$ cat config.mk
export PLATFORM = asap7
export DESIGN_NAME = max_pool2
export DESIGN_NICKNAME = d
export VERILOG_FILES = /design/src/rtl/max_pool2_pkg.sv /design/src/rtl/max_pool2_cnt.sv /design/src/rtl/max_pool2.sv
export SDC_FILE = /design/constraint.sdc
export NUM_CORES = 1
export LEC_CHECK = 0
export ABC_AREA = 1
export BUFFER_PORTS_ARGS = -buffer_cell BUFx2_ASAP7_75t_R
export CAP_MARGIN = 0
export CELL_PAD_IN_SITES_DETAIL_PLACEMENT = 2
export CELL_PAD_IN_SITES_GLOBAL_PLACEMENT = 2
export CORE_ASPECT_RATIO = 0.75
export CORE_MARGIN = 3
export CORE_UTILIZATION = 37
export CORNER = WC
export DETAILED_ROUTE_END_ITERATION = 6
export HOLD_SLACK_MARGIN = 10.0
export PLACE_DENSITY = 0.95
export SYNTH_ARGS = -nofsm -noshare
export SYNTH_HDL_FRONTEND = slang
export SYNTH_SLANG_ARGS = --single-unit
$ cat constraint.sdc
# times in ps, capacitances in fF
create_clock -name clk -period 1050 [get_ports clk]
set_input_delay 105 -clock clk [delete_from_list [all_inputs] [get_ports clk]]
set_output_delay 105 -clock clk [all_outputs]
set_load 5 [all_outputs]
$ cat src/rtl/max_pool2_pkg.sv
// Shared constants, state encoding and DRAM address packing for the
// layer-2 max-pooling stage.
package max_pool2_pkg;

    localparam int ADDR_W = 18;

    localparam logic [ADDR_W-1:0] IN_BASE  = 18'd131072;
    localparam logic [ADDR_W-1:0] OUT_BASE = 18'd65536;

    localparam int IN_DIM  = 10;
    localparam int OUT_DIM = 5;
    localparam int CH_DIM  = 16;

    typedef enum logic [2:0] {
        IDLE,
        RD,
        WAIT,
        WR,
        DONE
    } state_t;

    // Both planes share one layout: z strides 1024 words, y strides 32 words.
    function automatic logic [ADDR_W-1:0] pack_addr(
        input logic [ADDR_W-1:0] base,
        input logic [3:0]        z,
        input logic [3:0]        y,
        input logic [3:0]        x
    );
        return base + {4'd0, z, 10'd0} + {9'd0, y, 5'd0} + {14'd0, x};
    endfunction

endpackage

$ cat src/rtl/max_pool2_cnt.sv
// Window and output-pixel counter chain (win fastest inside a pixel, then
// ox, oy, oz) with flags for the last window and the last pixel of a frame.
module pool_cnt
    import max_pool2_pkg::*;
(
    input  logic       clk,
    input  logic       srstn,
    input  logic       win_step,
    input  logic       pix_step,
    output logic [1:0] win,
    output logic [2:0] ox,
    output logic [2:0] oy,
    output logic [3:0] oz,
    output logic       last_win,
    output logic       last_pix
);

    logic ox_last;
    logic oy_last;
    logic oz_last;

    assign ox_last  = (ox == 3'(OUT_DIM - 1));
    assign oy_last  = (oy == 3'(OUT_DIM - 1));
    assign oz_last  = (oz == 4'(CH_DIM - 1));
    assign last_pix = ox_last && oy_last && oz_last;
    assign last_win = (win == 2'd3);

    always_ff @(posedge clk) begin
        if (!srstn) begin
            win <= '0;
            ox  <= '0;
            oy  <= '0;
            oz  <= '0;
        end else begin
            if (win_step) begin
                win <= win + 2'd1;
            end
            if (pix_step) begin
                if (last_pix) begin
                    ox <= '0;
                    oy <= '0;
                    oz <= '0;
                end else if (ox_last) begin
                    ox <= '0;
                    if (oy_last) begin
                        oy <= '0;
                        oz <= oz + 4'd1;
                    end else begin
                        oy <= oy + 3'd1;
                    end
                end else begin
                    ox <= ox + 3'd1;
                end
            end
        end
    end

endmodule

$ cat src/rtl/max_pool2.sv
// 2x2 stride-2 signed max pooling of the 10x10x16 conv2 map into the 5x5x16
// fully-connected input map, one window read per cycle from DRAM.
module max_pool2
    import max_pool2_pkg::*;
#(
    parameter int DATA_WIDTH = 32,
    parameter int ADDR_WIDTH = 18
) (
    input  logic                         clk,
    input  logic                         srstn,
    input  logic                         enable,
    input  logic                         dram_valid,
    input  logic signed [DATA_WIDTH-1:0] data_in,
    output logic signed [DATA_WIDTH-1:0] data_out,
    output logic        [ADDR_WIDTH-1:0] addr_in,
    output logic        [ADDR_WIDTH-1:0] addr_out,
    output logic                         dram_en_rd,
    output logic                         dram_en_wr,
    output logic                         done
);

    state_t state;
    state_t state_nxt;

    logic [1:0] win;
    logic [2:0] ox;
    logic [2:0] oy;
    logic [3:0] oz;
    logic       last_win;
    logic       last_pix;

    logic                         ld_en;
    logic                         ld_first;
    logic signed [DATA_WIDTH-1:0] max_val;

    logic unused_dram_valid;
    assign unused_dram_valid = dram_valid;

    pool_cnt u_cnt (
        .clk      (clk),
        .srstn    (srstn),
        .win_step (state == RD),
        .pix_step (state == WR),
        .win      (win),
        .ox       (ox),
        .oy       (oy),
        .oz       (oz),
        .last_win (last_win),
        .last_pix (last_pix)
    );

    always_ff @(posedge clk) begin
        if (!srstn) begin
            state <= IDLE;
        end else begin
            state <= state_nxt;
        end
    end

    always_comb begin
        state_nxt = state;
        case (state)
            IDLE:    if (enable) state_nxt = RD;
            RD:      if (last_win) state_nxt = WAIT;
            WAIT:    state_nxt = WR;
            WR:      state_nxt = last_pix ? DONE : RD;
            DONE:    state_nxt = IDLE;
            default: state_nxt = IDLE;
        endcase
    end

    // Window (2oy + win[1], 2ox + win[0]) concatenates directly into y/x.
    always_comb begin
        addr_in    = '0;
        dram_en_rd = 1'b0;
        dram_en_wr = 1'b0;
        done       = 1'b0;
        case (state)
            RD: begin
                addr_in    = ADDR_WIDTH'(pack_addr(IN_BASE, oz, {oy, win[1]}, {ox, win[0]}));
                dram_en_rd = 1'b1;
            end
            WAIT:    dram_en_rd = 1'b1;
            WR:      dram_en_wr = 1'b1;
            DONE:    done       = 1'b1;
            default: ;
        endcase
    end

    assign addr_out = ADDR_WIDTH'(pack_addr(OUT_BASE, oz, {1'b0, oy}, {1'b0, ox}));
    assign data_out = max_val;

    // Read data returns one cycle after its RD, so the load flags lag by one.
    always_ff @(posedge clk) begin
        if (!srstn) begin
            ld_en    <= 1'b0;
            ld_first <= 1'b0;
        end else begin
            ld_en    <= (state == RD);
            ld_first <= (state == RD) && (win == 2'd0);
        end
    end

    // Strict greater-than keeps the current value on ties.
    always_ff @(posedge clk) begin
        if (!srstn) begin
            max_val <= '0;
        end else if (ld_en && (ld_first || (data_in > max_val))) begin
            max_val <= data_in;
        end
    end

endmodule

==> run summary, run 1 <==
worst hold path class: input port to flop
DPL Wire Length: 1.22 mm
measured slew at the worst slew-check pin: 228 ps
total detailed-routing wirelength: 1.42 mm
PortBufs: 92
DRC: 0
drt first-iter violations: 42
CP max FO: 10
diode count: 0
wire length on M4: 181 um
Antenna Violating Nets Remaining: 0
Yosys top cell by area: DFFHQNx1
ranking of synthesized cells by area: DFFHQNx1, OAI21x1, NOR2x1
# IOs: 107
endpoints failing setup: 0
M3 Wirelength: 632 um
post-synthesis instance area: 57.4 sq um
commonest non-fill, non-tap cell in the layout: BUFx2
chip width: 20.4 um
row count: 39
vias in the first global route: 4064
Starting Density: 0.381
share of post-route cells with drive strength above 1: 0.440
Max H-tree Level: 2
global-route wire length before repair: 2.17 mm
Core Area: 151 sq um
ys flop type: DFFHQNx1
vias per inst: 5.96
post-CTS setup buffers: 0
final total negative setup slack: 0 ps
Slowest cell on crit path: BUFx2
Ys Warns: 1
clock-pin slew on the worst setup and hold paths: 43 ps
DR WL/cell: 2.19 um
Peak Freq: 1560 MHz
Largest stage delay, worst path: 125 ps
clk sinks: 49
DR top layer: M5
Worst Hold Launch: data_in[31]
Vias: 3865
Overall Global Routing Usage: 0.0500
R2R Path Start: data_out[16]
hold path depth: 3
reg2reg setup slack: 409 ps
max_cap viols: 0
ys async rst share: 0
Clock Skews: 5.54 ps
Max transition margin: 0.288
gpl congestion: 0.511
syn avg cell area: 0.117 sq um
Buf/Inv on CP: 2
clock latency on the worst-skew pair: 87 ps
Design Power: 127 uW
nets@finish: 606
Power Dens Cells: 1930 mW/mm^2
sequential share of the synthesized area: 0.249
critical path arrival: 707 ps
DRT M2 WL: 517 um
status: finished, final reports clean
CP Class: flop to flop
commonest cells after routing, fill and taps aside: BUFx2, INVx1, NOR2x1
worst reg2reg path depth: 12
Worst EP required: 1116 ps
RSZ-0062 raised after global routing: false
Most Frequent Cell on Critical Path: NOR2x1
Syn Inst Count: 489
hold_buf cts: 0
final worst path period share: 0.611
TritonCTS clock tree: built
max-slew violation count: 0
Tmin final: 641 ps
grt total ovfl: 0
post-synth top area share: 0.249
critical path depth in cells: 12
WHS Endpoint: data_out[31]
worst vdd ir: 0.000678 V
Synth cell types: 33
CTS resizes: 0
final hold viol count: 0
worst reg2reg endpoint: data_out[13]
total CTS buffers: 5
die area: 342 sq um
CP Capture Type: flop
Startpoint Class: flop
CTS root buf: BUFx4
clk buf depth: 2
Largest delay share family, worst path: simple AND/OR/NAND/NOR gates
die span in y: 16.8 um
Fillers: 1024
largest net degree at the start of global routing: 30
Area Overhead vs Synth: 14.3%
drt pass-1 iters: 4
FF+latch count, synth: 49
crit-path cells: XNOR2x1 > NOR2x1 > NAND2x1 > NOR2x2 > NAND2x2 > INVx2 > OAI21x1 > AOI21x1 > OAI21x1 > BUFx2 > NOR2x1 > NOR2x1
leak pwr: 852 nW
[worst reg2reg max path, stage delays in order, from the launching register on]
cell and delay (ps):
DFFHQNx1 111, XNOR2x1 45, NOR2x1 32, NAND2x1 43, NOR2x2 26, NAND2x2 25, INVx2 14, OAI21x1 12
AOI21x1 18, OAI21x1 100, BUFx2 127, NOR2x1 46, NOR2x1 22
[registers in the layout, summed over array words and instances, names as in the netlist]
name	count
ld_first	1
u_cnt.oz	4
u_cnt.oy	3
ld_en	1
data_out	32
u_cnt.ox	3
state	3
u_cnt.win	2
[report_power, final]
group	switching [mW]	internal, mW
registers	0.00267	0.0470
clock network	0.0150	0.0205
logic	0.0245	0.0165
[per-layer routing]
layer / vias up / track usage
M1: 1620 / -
M2: 2014 / 0.0933
M3: 166 / 0.0965
M4: 65 / 0.0361
M5: 0 / 0.0198
M6: 0 / 0
M7: - / 0
[per-stage QoR]
step           worst slack [ps]  hold WS [ps]  std cells  instance area [sq um]   util
5_1_grt                     374          49.5        649                   65.7  0.436
6_report                    409          55.4        649                   65.7  0.436
3_3_place_gp                371          89.3        641                   64.3  0.427
4_1_cts                     402          51.6        649                   65.7  0.436
2_1_floorplan               550          83.7        500                   57.9      -
3_5_place_dp                371          88.8        641                   64.3  0.427
[cell families after synthesis]
kind of cell	Yosys count	synth area share
AND/OR/NAND/NOR	193	0.332
other	2	0.00152
flip-flops	49	0.249
adder cells (fa/ha/maj)	12	0.0274
XOR/XNOR	41	0.115
AO/OA/AOI/OAI	80	0.160
buffers and inverters	112	0.115
[layout make-up]
class	count	area (sq um)	share of cell area
Multi-Input combinational cell	326	36.5	0.555
Clock buffer	8	1.36	0.0207
Sequential cell	49	14.3	0.218
Tie cell	13	0.569	0.00866
Tap cell	78	2.27	0.0346
Timing Repair Buffer	96	7.01	0.107
Inverter	79	3.69	0.0562
[cells in the mapped netlist (2+ instances only)]
cell type	number
AND2x2	35
AND3x1	16
AO21x1	5
AOI21x1	12
BUFx2	26
BUFx6f	3
DFFHQNx1	49
INVx1	64
INVx2	14
MAJx2	12
NAND2x1	50
NAND2x2	5
NOR2x1	52
NOR2x2	30
OA211x2	7
OA21x2	3
OAI21x1	51
OR3x1	2
XNOR2x1	2
XNOR2x2	19
XOR2x2	20
[how the worst max path moves through the flow]
stage	startpoint	to	slack [ps]
finish	data_out[16]	data_out[13]	409
global route	data_out[16]	data_out[13]	374
CTS	data_out[16]	data_out[13]	402
detailed placement	data_in[16]	data_out[13]	371
global placement	data_in[16]	data_out[13]	371
floorplan	data_in[18]	data_out[11]	550
(Power assumes the default switching activity.)
==> inputs of run 2 (changes only) <==
- CORE_UTILIZATION: 37 -> 31
- PLACE_DENSITY: 0.95 -> 0.89
- clock period: 1050 -> 545 ps (I/O delays scaled with it)
==> run 2 against run 1 <==
Against the previous run: combinational power up 97%; routed wire length up 8.2%; clock skew is 1.8 ps higher; non-clock buffer count up 20; die area is 13% higher; cell count rose by 4.0%; first-iteration DRC count fell by 55%; power up 110%; global-route usage decreased by 0.22 points; critical endpoint is now data_out[25].
==> run summary, run 2 (synthesis gave the netlist of run 1 again) <==
worst vdd ir: 0.00148 V (+120%)
PortBufs: 92 (unchanged)
Slowest cell on crit path: DFFHQNx1
total detailed-routing wirelength: 1.54 mm (+8.2%)
clock latency on the worst-skew pair: 90 ps (+2 ps)
Starting Density: 0.323 (-0.0577)
share of post-route cells with drive strength above 1: 0.459 (+0.0190)
RSZ-0062 raised after global routing: false
gpl congestion: 0.505 (-1.1%)
reg2reg setup slack: 34 ps (-375 ps)
Crit. Startpoint: data_out[16]
worst hold path class: input port to flop
fin util: 0.382 (-0.0535)
CP max FO: 9 (-1)
Max transition margin: 0.242 (-0.0460)
Top Usage Layer GRT: M2
switching pwr: 84.7 uW (+100%)
Sequential Power Share: 0.361 (-0.031)
max_cap viols: 0 (unchanged)
measured slew at the worst slew-check pin: 243 ps (+14.7 ps)
M4 usage: 0.0342 (-0.00192)
Area Overhead vs Synth: 18.2%
die span in y: 17.8 um (+5.9%)
CTS root buf: BUFx4
commonest non-fill, non-tap cell in the layout: BUFx2
Setup WS pre-CTS: 34.5 ps (-337 ps)
max-slew violation count: 0 (unchanged)
Tmin final: 511 ps (-130 ps)
critical path arrival: 579 ps (-128 ps)
crit-path cells: XNOR2x1 > NOR2x1 > NAND2x1 > NOR2x2 > NAND2x2 > INVx2 > OAI21x1 > AOI21x1 > OAI21x1 > BUFx2 > NOR2x1 > NOR2x2
total CTS buffers: 5 (unchanged)
vias per inst: 5.92 (-0.54%)
row count: 42 (+7.7%)
Power Dens Cells: 3910 mW/mm^2 (+100%)
final hold viol count: 0 (unchanged)
final worst slack: 33.7 ps (-375 ps)
# IOs: 107 (unchanged)
chip width: 21.7 um (+6.5%)
clk sinks: 49 (unchanged)
grt total ovfl: 0 (unchanged)
Clk network pwr share: 0.329 (+0.050)
die area: 386 sq um (+13%)
DRC: 0 (unchanged)
vias in the first global route: 4235 (+4.2%)
grt M2 use: 0.0947 (+0.00139)
Startpoint Class: flop
Peak Freq: 1960 MHz (+25%)
nets@finish: 626 (+3.3%)
area occupied by multi-input gates: 36.5 sq um (unchanged)
grt M3 use: 0.0922 (-0.00429)
Largest stage delay, worst path: 112 ps (-13 ps)
worst reg2reg path depth: 12 (unchanged)
Overall Global Routing Usage: 0.0478 (-0.00220)
diode count: 0 (unchanged)
Int Pwr: 180 uW (+110%)
R2R Path Start: data_out[16]
drt first-iter violations: 19 (-55%)
register area: 14.3 sq um (unchanged)
Setup crit end: data_out[25]
Worst Hold Launch: data_in[8]
DR WL/cell: 2.28 um (+4.1%)
CP Capture Type: flop
DPL Wire Length: 1.29 mm (+5.7%)
CTS resizes: 0 (unchanged)
TritonCTS clock tree: built
global-route wire length before repair: 2.35 mm (+8.2%)
clk buf depth: 2 (unchanged)
sw frac: 0.319 (-0.0132)
Vias: 3998 (+3.4%)
Antenna Violating Nets Remaining: 0 (unchanged)
CP Class: flop to flop
commonest cells after routing, fill and taps aside: BUFx2, INVx1, NOR2x1
final worst path period share: 0.938 (+0.327)
Max H-tree Level: 2 (unchanged)
final total negative setup slack: 0 ps (unchanged)
Fillers: 1104 (+7.8%)
largest net degree at the start of global routing: 42 (+40%)
endpoints failing setup: 0 (unchanged)
clock-pin slew on the worst setup and hold paths: 46 ps (+3 ps)
worst reg2reg endpoint: data_out[25]
Core Area: 178 sq um (+18%)
leak pwr: 889 nW (+4.3%)
status: finished, final reports clean
Worst EP required: 612 ps (-503 ps)
number of flip-flops in the largest register: 32 (unchanged)
combinational share of power: 0.310 (-0.018)
drt pass-1 iters: 4 (unchanged)
post-CTS setup buffers: 0 (unchanged)
Clock Skews: 7.36 ps (+1.81 ps)
==> run 2: cell types whose count changed in the layout (fill, tap and decap cells not counted) <==
cell,before,now
BUFx24,1,3
BUFx6f,0,1
BUFx2,95,111
BUFx3,1,4
BUFx10,2,0
==> run 2: how the worst min path moves through the flow <==
stage	endpoint	slack (ps)	cells past startpoint
2_1_floorplan	data_out[11]	65	2
3_3_place_gp	ld_first	91	1
3_5_place_dp	ld_first	91	1
4_1_cts	data_out[8]	24	4
5_1_grt	data_out[8]	23	4
6_report	data_out[8]	28	4
==> run 2: cell type report <==
cell class / count / area share
clock buffer: 8 / 0.0269
inverter: 79 / 0.0544
multi-input combinational: 326 / 0.537
sequential: 49 / 0.211
tap: 84 / 0.0361
tie: 13 / 0.00838
timing repair buffer: 116 / 0.127
==> run 2: what timing repair did <==
action | in CTS | in global routing
hold endpoints to repair | 18 | 0
setup endpoints to repair | 0 | 0
hold buffers | 18 | 0
==> run 2: worst max-delay path, delay by kind of cell, from the launching register on <==
kind | cells | cell delay (ps)
buffers and inverters | 2 | 88
xor gates and xnor gates | 1 | 45
AOI/OAI and AO/OA | 3 | 54
DFF | 1 | 112
and+or+nand+nor | 6 | 186
==> run 2: metal layers <==
layer	vias to the layer above	part of all wire	wire, um
M1	1661	-	-
M2	2140	0.38	589
M3	139	0.46	703
M4	58	0.12	180
M5	0	0.041	63
M6	0	0	0
M7	-	0	0
==> run 2: metrics by stage <==
stage                     power [mW]  area, sq um  cells  hold WS [ps]
after CTS                      0.269         67.9    675          23.6
final                          0.266         67.9    675          27.6
after global placement         0.179         64.7    649          90.9
after global routing           0.275         67.9    675          22.7
after floorplan                0.166         57.9    500          65.3
after detailed placement       0.181         64.7    649          90.6
==> run 2: power by group through the flow <==
stage	clock, mW	combinational [mW]	sequential, mW
floorplan	0	0.0667	0.0990
global placement	0	0.0798	0.0994
detailed placement	0	0.0813	0.0997
CTS	0.0894	0.0835	0.0960
global route	0.0914	0.0870	0.0964
finish	0.0874	0.0823	0.0959
==> inputs of run 3 (changes only) <==
- CORE_MARGIN: 3 -> unset
- SLEW_MARGIN: unset -> 20
==> run 3 against run 2 <==
Against the previous run: critical path depth down 1; sequential share of layout area up 0.22 points; setup slack better by 4.5 ps.
==> run summary, run 3 (synthesis gave the netlist of run 1 again) <==
Power Dens Cells: 3540 mW/mm^2 (-9.5%)
Core Area: 182 sq um (+2.4%)
diode count: 0 (unchanged)
number of flip-flops in the largest register: 32 (unchanged)
crit-path cells: XOR2x2 > NAND2x1 > NOR2x1 > NAND2x1 > NOR2x1 > AOI21x1 > OAI21x1 > AOI21x1 > BUFx5 > OAI21x1 > NOR2x2
sw frac: 0.354 (+0.0350)
Largest stage delay, worst path: 110 ps (-2 ps)
chip width: 17.7 um (-18%)
Fillers: 1138 (+3.1%)
measured slew at the worst slew-check pin: 231 ps (-12.0 ps)
largest net degree at the start of global routing: 40 (-4.8%)
clk sinks: 49 (unchanged)
nets@finish: 625 (-0.16%)
Peak Freq: 1970 MHz (+0.89%)
max-slew violation count: 0 (unchanged)
commonest non-fill, non-tap cell in the layout: BUFx2
Largest delay share family, worst path: simple AND/OR/NAND/NOR gates
die area: 244 sq um (-37%)
TritonCTS clock tree: built
CP Capture Type: flop
leak pwr: 870 nW (-2.1%)
PortBufs: 92 (unchanged)
Max H-tree Level: 2 (unchanged)
Vias: 4034 (+0.90%)
drt first-iter violations: 50 (+31)
Clk network pwr share: 0.254 (-0.075)
die span in y: 13.8 um (-22%)
clock-pin slew on the worst setup and hold paths: 46 ps (about the same)
Sequential Power Share: 0.403 (+0.042)
switching pwr: 84.1 uW (-0.66%)
grt total ovfl: 0 (unchanged)
vias per inst: 5.97 (+0.75%)
Max transition margin: 0.279 (+0.0374)
final worst path period share: 0.930 (-0.00827)
Hold WS: 27.6 ps (-0.00100 ps)
total CTS buffers: 5 (unchanged)
DPL Wire Length: 1.04 mm (-19%)
Area Overhead vs Synth: 16.9%
worst vdd ir: 0.00163 V (+10%)
Tmin final: 507 ps (-4.51 ps)
global-route wire length before repair: 2.08 mm (-11%)
row count: 43 (+2.4%)
critical path arrival: 579 ps (about the same)
CTS root buf: BUFx4
share of post-route cells with drive strength above 1: 0.458 (-0.000918)
Clock Skews: 6.09 ps (-1.26 ps)
clk buf depth: 2 (unchanged)
Antenna Violating Nets Remaining: 0 (unchanged)
status: finished, final reports clean
reg2reg setup slack: 38 ps (+5 ps)
Buf/Inv on CP: 1 (-1)
clock latency on the worst-skew pair: 89 ps (about the same)
combinational share of power: 0.343 (+0.033)
endpoints failing setup: 0 (unchanged)
vias in the first global route: 4318 (+2.0%)
DRC: 0 (unchanged)
Worst EP required: 617 ps (+5 ps)
Starting Density: 0.316 (-0.00752)
Startpoint Class: flop
Overall Global Routing Usage: 0.0653 (+0.0175)
CP Class: flop to flop
DR WL/cell: 1.92 um (-16%)
commonest cells after routing, fill and taps aside: BUFx2, INVx1, NOR2x1
max_cap viols: 0 (unchanged)
post-CTS setup buffers: 0 (unchanged)
gpl congestion: 0.548 (+8.6%)
final hold viol count: 0 (unchanged)
total detailed-routing wirelength: 1.30 mm (-15%)
worst hold path class: input port to flop
Slowest cell on crit path: DFFHQNx1
Int Pwr: 153 uW (-15%)
final total negative setup slack: 0 ps (unchanged)
CP max FO: 27 (+18)
# IOs: 107 (unchanged)
drt pass-1 iters: 2 (-2)
RSZ-0062 raised after global routing: false
==> run 3: cell types whose count changed in the layout (fill, tap and decap cells not counted) <==
| cell | change |
|---|---|
| BUFx2 | -1 |
| BUFx5 | +2 |
| INVx3 | +1 |
| BUFx24 | -2 |
| BUFx3 | -1 |
| INVx5 | +1 |
| BUFx6f | -1 |
==> run 3: layout make-up <==
cell class                 instances  area [sq um]  share of cell area
multi-input combinational        326          36.5               0.543
tap                               86          2.51              0.0373
clock buffer                       6         0.948              0.0141
timing repair buffer             115          8.51               0.127
tie                               13         0.569             0.00847
clock inverter                     2         0.175             0.00261
inverter                          79          3.69              0.0549
sequential                        49          14.3               0.213
==> run 3: per-stage QoR <==
step	std cells	utilization	setup slack (ps)	cell area, sq um	total power [mW]
after floorplan	500	-	48.1	57.9	0.166
after global placement	650	0.356	48.2	64.7	0.178
after detailed placement	650	0.356	42.2	64.7	0.180
after CTS	676	0.369	35.7	67.2	0.241
after global routing	676	0.369	12.9	67.2	0.247
final	676	0.369	38.2	67.2	0.238
==> run 3: power groups by stage <==
stage | Combinational (mW) | Sequential [mW] | Clock, mW
final | 0.0815 | 0.0959 | 0.0605
after detailed placement | 0.0805 | 0.0997 | 0
after global placement | 0.0789 | 0.0994 | 0
after global routing | 0.0859 | 0.0963 | 0.0647
after floorplan | 0.0667 | 0.0990 | 0
after CTS | 0.0824 | 0.0959 | 0.0621
==> run 3: final timing paths <==
kind / depth (start not counted) / startpoint / to
setup / recovery: 11 / data_out[13] / data_out[11]
setup reg to reg: 11 / data_out[13] / data_out[11]
hold / removal: 4 / data_in[18] / data_out[18]
hold reg to reg: 1 / u_cnt.win[1] / ld_first
==> run 3: worst register-to-register path, delay by kind of cell (launching register included) <==
family,cells,stage delay (ps)
XOR/XNOR,1,53
flip-flops,1,110
AND/OR/NAND/NOR,5,148
AO/OA/AOI/OAI,4,112
buffers and inverters,1,69
==> run 3: metal layers <==
metal  part of all wire  up-vias  GRT usage  wire length (um)
M1                    -     1658          -                 -
M2                 0.42     2179      0.140               545
M3                 0.49      150      0.137               633
M4                0.062       47     0.0237                81
M5                0.029        0     0.0158                38
M6                    0        0          0                 0
M7                    0        -          0                 0
==> run 3: timing repair <==
item                                   in CTS  in global routing
hold buffers                               18                  0
endpoints found under the hold margin      18                  0
gates resized for setup                     0                  0
